==> src/rtl/mem_loader.sv <==
// mem_loader: byte-stream program loader for the cpu_mem write port.
// Stream format: count N (2 bytes, high first), N words (high byte first),
// then an optional checksum byte.
// Holds the CPU halted while the image loads and pulses done when finished.
// Optional feature: define MEM_LOADER_CHECKSUM_EN to accept a trailing
// XOR checksum byte and flag a mismatch on err_o.
// WORD_WIDTH must be 16 (two bytes per word).

`ifndef WORD_WIDTH
`define WORD_WIDTH 16
`endif

module mem_loader #(
    parameter int unsigned            WORD_WIDTH = `WORD_WIDTH,
    parameter logic [WORD_WIDTH-1:0]  BASE_ADDR  = '0
) (
    input  logic                  clk_i,
    input  logic                  rst_i,
    input  logic                  start_i,
    input  logic                  in_valid_i,
    input  logic [7:0]            in_data_i,
    output logic                  in_ready_o,
    output logic [WORD_WIDTH-1:0] mem_addr_o,
    output logic [WORD_WIDTH-1:0] mem_data_o,
    output logic                  mem_write_en_o,
    output logic                  cpu_halt_o,
    output logic                  done_o,
    output logic                  err_o
);

    typedef enum logic [2:0] {
        StIdle,
        StLenHi,
        StLenLo,
        StDataHi,
        StDataLo,
        StWrite,
`ifdef MEM_LOADER_CHECKSUM_EN
        StCsum,
`endif
        StDone
    } state_e;

    state_e                state_q, state_d;
    logic [WORD_WIDTH-1:0] len_q, len_d;
    logic [WORD_WIDTH-1:0] idx_q, idx_d;
    logic [WORD_WIDTH-1:0] idx_inc;
    logic [7:0]            byte_hi_q, byte_hi_d;
    logic [WORD_WIDTH-1:0] mem_addr_q, mem_addr_d;
    logic [WORD_WIDTH-1:0] mem_data_q, mem_data_d;
    logic                  xfer;
`ifdef MEM_LOADER_CHECKSUM_EN
    logic [7:0]            csum_q, csum_d;
    logic                  err_q, err_d;
`endif

    // in_ready depends only on state: high in the byte-consuming states
    always_comb begin
        in_ready_o = 1'b0;
        case (state_q)
            StLenHi, StLenLo, StDataHi, StDataLo: in_ready_o = 1'b1;
`ifdef MEM_LOADER_CHECKSUM_EN
            StCsum:                               in_ready_o = 1'b1;
`endif
            default:                              in_ready_o = 1'b0;
        endcase
    end

    assign xfer    = in_valid_i && in_ready_o;
    assign idx_inc = idx_q + 1'b1;

    // Next-state logic and per-state outputs
    always_comb begin
        state_d        = state_q;
        len_d          = len_q;
        idx_d          = idx_q;
        byte_hi_d      = byte_hi_q;
        mem_addr_d     = mem_addr_q;
        mem_data_d     = mem_data_q;
        mem_write_en_o = 1'b0;
        done_o         = 1'b0;
        cpu_halt_o     = (state_q != StIdle);
`ifdef MEM_LOADER_CHECKSUM_EN
        csum_d         = csum_q;
        err_d          = err_q;
`endif
        case (state_q)
            StIdle: begin
                if (start_i) begin
                    state_d = StLenHi;
                    idx_d   = '0;
`ifdef MEM_LOADER_CHECKSUM_EN
                    csum_d  = 8'h00;
                    err_d   = 1'b0;
`endif
                end
            end
            StLenHi: begin
                if (xfer) begin
                    len_d   = {in_data_i, len_q[7:0]};
                    state_d = StLenLo;
                end
            end
            StLenLo: begin
                if (xfer) begin
                    len_d = {len_q[15:8], in_data_i};
                    if ({len_q[15:8], in_data_i} != '0) begin
                        state_d = StDataHi;
                    end else begin
`ifdef MEM_LOADER_CHECKSUM_EN
                        state_d = StCsum;
`else
                        state_d = StDone;
`endif
                    end
                end
            end
            StDataHi: begin
                if (xfer) begin
                    byte_hi_d = in_data_i;
`ifdef MEM_LOADER_CHECKSUM_EN
                    csum_d    = csum_q ^ in_data_i;
`endif
                    state_d   = StDataLo;
                end
            end
            StDataLo: begin
                if (xfer) begin
                    mem_data_d = {byte_hi_q, in_data_i};
                    // Wraps modulo 2^WORD_WIDTH by construction
                    mem_addr_d = BASE_ADDR + idx_q;
`ifdef MEM_LOADER_CHECKSUM_EN
                    csum_d     = csum_q ^ in_data_i;
`endif
                    state_d    = StWrite;
                end
            end
            StWrite: begin
                mem_write_en_o = 1'b1;
                idx_d          = idx_inc;
                if (idx_inc == len_q) begin
`ifdef MEM_LOADER_CHECKSUM_EN
                    state_d = StCsum;
`else
                    state_d = StDone;
`endif
                end else begin
                    state_d = StDataHi;
                end
            end
`ifdef MEM_LOADER_CHECKSUM_EN
            StCsum: begin
                if (xfer) begin
                    err_d   = (in_data_i != csum_q);
                    state_d = StDone;
                end
            end
`endif
            StDone: begin
                done_o  = 1'b1;
                state_d = StIdle;
            end
            default: state_d = StIdle;
        endcase
    end

    // State and datapath registers; reset aborts any load in progress
    always_ff @(posedge clk_i or posedge rst_i) begin
        if (rst_i) begin
            state_q    <= StIdle;
            len_q      <= '0;
            idx_q      <= '0;
            byte_hi_q  <= 8'h00;
            mem_addr_q <= BASE_ADDR;
            mem_data_q <= '0;
        end else begin
            state_q    <= state_d;
            len_q      <= len_d;
            idx_q      <= idx_d;
            byte_hi_q  <= byte_hi_d;
            mem_addr_q <= mem_addr_d;
            mem_data_q <= mem_data_d;
        end
    end

`ifdef MEM_LOADER_CHECKSUM_EN
    // Running XOR of data bytes and the sticky mismatch flag
    always_ff @(posedge clk_i or posedge rst_i) begin
        if (rst_i) begin
            csum_q <= 8'h00;
            err_q  <= 1'b0;
        end else begin
            csum_q <= csum_d;
            err_q  <= err_d;
        end
    end

    assign err_o = err_q;
`else
    assign err_o = 1'b0;
`endif

    assign mem_addr_o = mem_addr_q;
    assign mem_data_o = mem_data_q;

endmodule

==> config.mk <==
export PLATFORM = ihp-sg13g2
export DESIGN_NAME = mem_loader
export DESIGN_NICKNAME = d
export VERILOG_FILES = /design/src/rtl/mem_loader.sv
export SDC_FILE = /design/constraint.sdc
export NUM_CORES = 1
export LEC_CHECK = 0
export BUFFER_PORTS_ARGS = -buffer_cell sg13g2_buf_1
export CORE_MARGIN = 24
export CORE_UTILIZATION = 58
export DETAILED_ROUTE_END_ITERATION = 8
export HOLD_SLACK_MARGIN = 0.12
export PLACE_DENSITY = 0.93
export SYNTH_ARGS = -nofsm -noshare
export SYNTH_HDL_FRONTEND = slang
export SYNTH_SLANG_ARGS = --single-unit
==> constraint.sdc <==
create_clock -name clk_i -period 2.65 [get_ports clk_i]
set_input_delay 0.795 -clock clk_i [delete_from_list [all_inputs] [get_ports clk_i]]
set_output_delay 0.795 -clock clk_i [all_outputs]
set_load 0.01 [all_outputs]
[Yosys cells after proc, flatten, opt, wreduce, memory -nomap -nowiden]
Index checks and enable logic that the tools add are counted.
W data, S select, Z words.
Word-level totals
  flip-flop bits (word level): 75
  input bits: 12
  word-level logic and storage cells: 50
  output and inout port bits: 37
Operators by class
  reduce and logical (&&, ||, !) cells: 12
  equal/unequal tests: 12
  mux-type cells: 16
  bitwise logic cells: 2
  $add $sub $neg: 1
Operators with widths (count)
  $pmux W16 S2: 2
  $mux W16: 2
  $mux W3: 7
  $pmux W3 S6: 1
  $add A16 B1 Y16 const B: 1
  $eq A16 B16 Y1: 1
  $reduce_bool A16 Y1: 1
  $ne A2 B2 Y1 const B: 5
  $eq A3 B3 Y1 const B: 3
  $mux W8: 1
  $eq A3 B2 Y1 const B: 2
  $reduce_and A2 Y1: 3
  $reduce_and A3 Y1: 2
  $reduce_and A5 Y1: 1
  $reduce_or A4 Y1: 1
  $eq A3 B1 Y1 const B: 1
  $logic_not A3 Y1: 1
  $mux W1: 3
  $reduce_bool A3 Y1: 1
  $not A1 Y1: 2
  $reduce_bool A2 Y1: 1
  $logic_and A1 B1 Y1: 1

[Depth between registers and ports, before layout]
  depth in word-level cells: 6
  mapped depth: 8
  depth with buffers taken out: 6

[Least setup slack after synthesis]
No wires, ideal clock.
  path kind: reg2out
  start point: register state_q[2]
  end point: output mem_write_en_o
  stages on the path, launching flop included: 5
  buffers on the path: 1
  arrival: 0.855 ns
  required time: 1.855 ns
  setup slack: 1.000 ns
  path through: dfrbpq_1 -> nor2b_1 -> nand2_1 -> inv_1 -> buf_1
On the way
  longest elaborated chain between the ends: 2
RTL lines
  from (decl): RTL line 44  | state_e state_q, state_d;
  from (signal assigned): RTL line 170  | state_q <= StIdle;
  from (signal assigned): RTL line 177  | state_q <= state_d;
  $eq A3 B3 Y1: RTL line 87  | case (state_q)
  $mux W1: RTL line 87
  to (decl): RTL line 25  | output logic mem_write_en_o,
Every way passes these cells.

[Final worst setup path]
Same ends and word-level chain as after synthesis.

==> flow_summary.toml <==
[outcome]
outcome = "finished with violations"
violations = "fanout limit"

[setup_path]
path_max_fanout = 8
timing.setup.critical_path_class = "reg2out"
crit_arrival_ns = 1.16
setup.worst_path.start = "state_q[2]$_DFFE_PP0P_"
start_kind = "flop"
worstPathRequired_ns = 1.86
timing.rr.start = "idx_q[0]$_DFFE_PP0P_"
worstSetupEndpointType = "output pin"
rr_worst_depth = 7

[routing]
drc_violations = 0
dr.pass1.iters = 4
detail_route.wl_per_cell_um = 30.37
vias = 2825
wirelength_um = 12600
detail_route.vias_per_cell = 6.807
ant_nets = 0
drt-initial-drc-count = 271

[yosys]
synth.ff_latch_count = 75
yosys.cell_types.count = 30
syn_area_per_cell_um2 = 20.02
mappedNetlistArea_mm2 = 0.006688
sequential_to_total_area_share_from_yosys_stat_pct = 54.94
ys.warnings.count = 1
synth_fp_nets = 346
dominantRegCellSynth = "sg13g2_dfrbpq_1"
netlist_instances = 334

[timing]
clock-skew-final_ns = 0.007924
finalSetupTns_ns = 0
max_freq_ghz = 0.5109
rsz0062_at_grt = "no"
hold_viol_final = 0
setup-violations-final = 0
slew_headroom_pct = 80.39
drv_fanout = 1
worst_pin_slew_ns = 0.4917
layout_worst_path_cycle_share_pct = 73.86
period_needed_ns = 1.957
fin_worst_hold_slack_ns = 0.3136
timing.final.max_slew_violations = 0

[floorplanning]
start_util_pct = 61.22
floorplan.die_area_mm2 = 0.02414
top_level_ports = 49
placement_rows = 27
tapcell.inserted = 0
dieWidth_um = 155.4
die_h_um = 155.4
core_area_mm2 = 0.01092

[finish]
syn_to_final_growth_pct = 12.21
layout-drive-gt1-share_pct = 5.542
n_antenna_cell = 0
fin_nets = 424

[grt]
global_route_wire_length_before_repair_um = 19800
grt.total_usage_pct = 7.407
grt-ovfl-total = 0
grt_start_max_net_pins = 17
grt_pass1_vias = 2838
initial_antenna_violation_count = 0

[pwr]
standby_leakage_power_nw = 266.8
power.density_cell_area_mw_per_mm2 = 516.9
vdd_ir_drop_max_v = 0.006914

[clock_network]
setup_fix_bufs_post_cts = 0
clk_latency_worst_skew_pair_ns = 0.33
cts_resized = 0
max-clock-path-buffers = 2
clock-sinks = 75
root_buffer = "sg13g2_buf_4"
tritoncts.num_buffers = 17
worst_setup_hold_path_clk_slew_ns = 0.03
cts_tree = "done"
cts.hold.buffers_added = 0
cts-htree-levels = 4

[min_path]
timing.hold.worst.start = "mem_addr_o[12]$_DFFE_PP0P_"
count_of_cells_along_the_worst_hold_path = 1
hp_class = "reg2reg"

[placement]
gpl_congestion = 0.4910
detailed_place_hpwl_um = 9495
portBuffers = 47

[run]
max-cap-violations = 0
==> power by group <==
part	internal, mW	switching (mW)
clock network	0.460	0.293
registers	2.08	0.192
logic	0.451	0.398
==> state kept, by name (all words and copies together), names as in the netlist <==
register    cells
byte_hi_q       8
idx_q          16
state_q         3
mem_data_o     16
mem_addr_o     16
len_q          16
==> Yosys cell counts (3+ instances only) <==
library cell     instances  share of area (%)
sg13g2_xor2_1            4               0.87
sg13g2_a21oi_1          10                1.4
sg13g2_xnor2_1          10                2.2
sg13g2_o21ai_1          35                4.7
sg13g2_nand2b_1          9                1.2
sg13g2_inv_1             7               0.57
sg13g2_nor3_1            3               0.41
sg13g2_buf_8             3                1.1
sg13g2_and2_1            6               0.81
sg13g2_nand3b_1          4               0.76
sg13g2_nor2_1           21                2.3
sg13g2_nand2_1          20                2.2
sg13g2_a221oi_1          5                1.1
sg13g2_dfrbpq_1         75                 55
sg13g2_nor2b_1          11                1.5
sg13g2_buf_1            12                1.3
sg13g2_nand4_1           7                1.1
sg13g2_nand3_1          11                1.5
sg13g2_nor4_1            7                1.1
sg13g2_mux2_1           60                 16
==> metal layers <==
layer | share of wire [%] | global-route usage, % | routed length, um
Metal2 | 55 | 20.42 | 6945
Metal3 | 40 | 10.22 | 5007
Metal4 | 5.2 | 0.2084 | 652
Metal5 | 0 | 0 | 0
==> worst max-delay path, cell delays in order, from the launching register on <==
cell,delay (ns)
sg13g2_dfrbpq_1,0.26
sg13g2_nor2b_1,0.19
sg13g2_nand2_1,0.19
sg13g2_inv_1,0.07
sg13g2_buf_1,0.11
==> path summary, 6_finish.rpt <==
kind                                                   end  slack [ns]
worst max-delay path                        mem_write_en_o        0.69
worst min-delay path            mem_addr_o[12]$_DFFE_PP0P_        0.31
worst max register to register      state_q[2]$_DFFE_PP0P_        0.88
worst min register to register  mem_addr_o[12]$_DFFE_PP0P_        0.31
max in group asynchronous           state_q[1]$_DFFE_PP0P_        1.27
min in group asynchronous            len_q[11]$_DFFE_PP0P_        0.84
==> cells in the final DEF (no fill, tap or decap), types with 11 or more instances in the layout <==
cell type	count
sg13g2_dfrbpq_1	75
sg13g2_buf_1	72
sg13g2_mux2_1	60
sg13g2_o21ai_1	35
sg13g2_nor2_1	21
sg13g2_nand2_1	20
sg13g2_buf_8	17
sg13g2_inv_1	12
sg13g2_nor2b_1	11
sg13g2_nand3_1	11
==> cell type report <==
type                       instances  area, um2
timing repair buffer              76      573.4
sequential                        75       3674
clock buffer                      17      391.9
multi-input combinational        234       2792
inverter                           7      38.10
clock inverter                     5      27.22
tie                                1      7.258
fill                             464       3420
==> stage by stage <==
step / cells / utilization [%] / setup slack (ns) / instance area (um2) / total power, mW
floorplan: 334 / - / 0.3427 / 6688 / 2.832
global placement: 393 / 64.86 / 0.7000 / 7085 / 3.080
detailed placement: 393 / 64.86 / 0.6428 / 7085 / 3.138
CTS: 415 / 68.69 / 0.6767 / 7504 / 3.899
global route: 415 / 68.69 / 0.5477 / 7504 / 4.058
finish: 415 / 68.69 / 0.6926 / 7504 / 3.879
==> logic make-up after synthesis <==
family,Yosys count,share of synthesized area (%)
other,1,0.1085
XOR/XNOR,14,3.039
AO/OA/AOI/OAI,52,7.569
flip-flops,75,54.94
buffers and inverters,24,3.201
AND/OR/NAND/NOR,107,14.57
multiplexers,61,16.58
No activity file was read; power rests on OpenSTA's default activity.
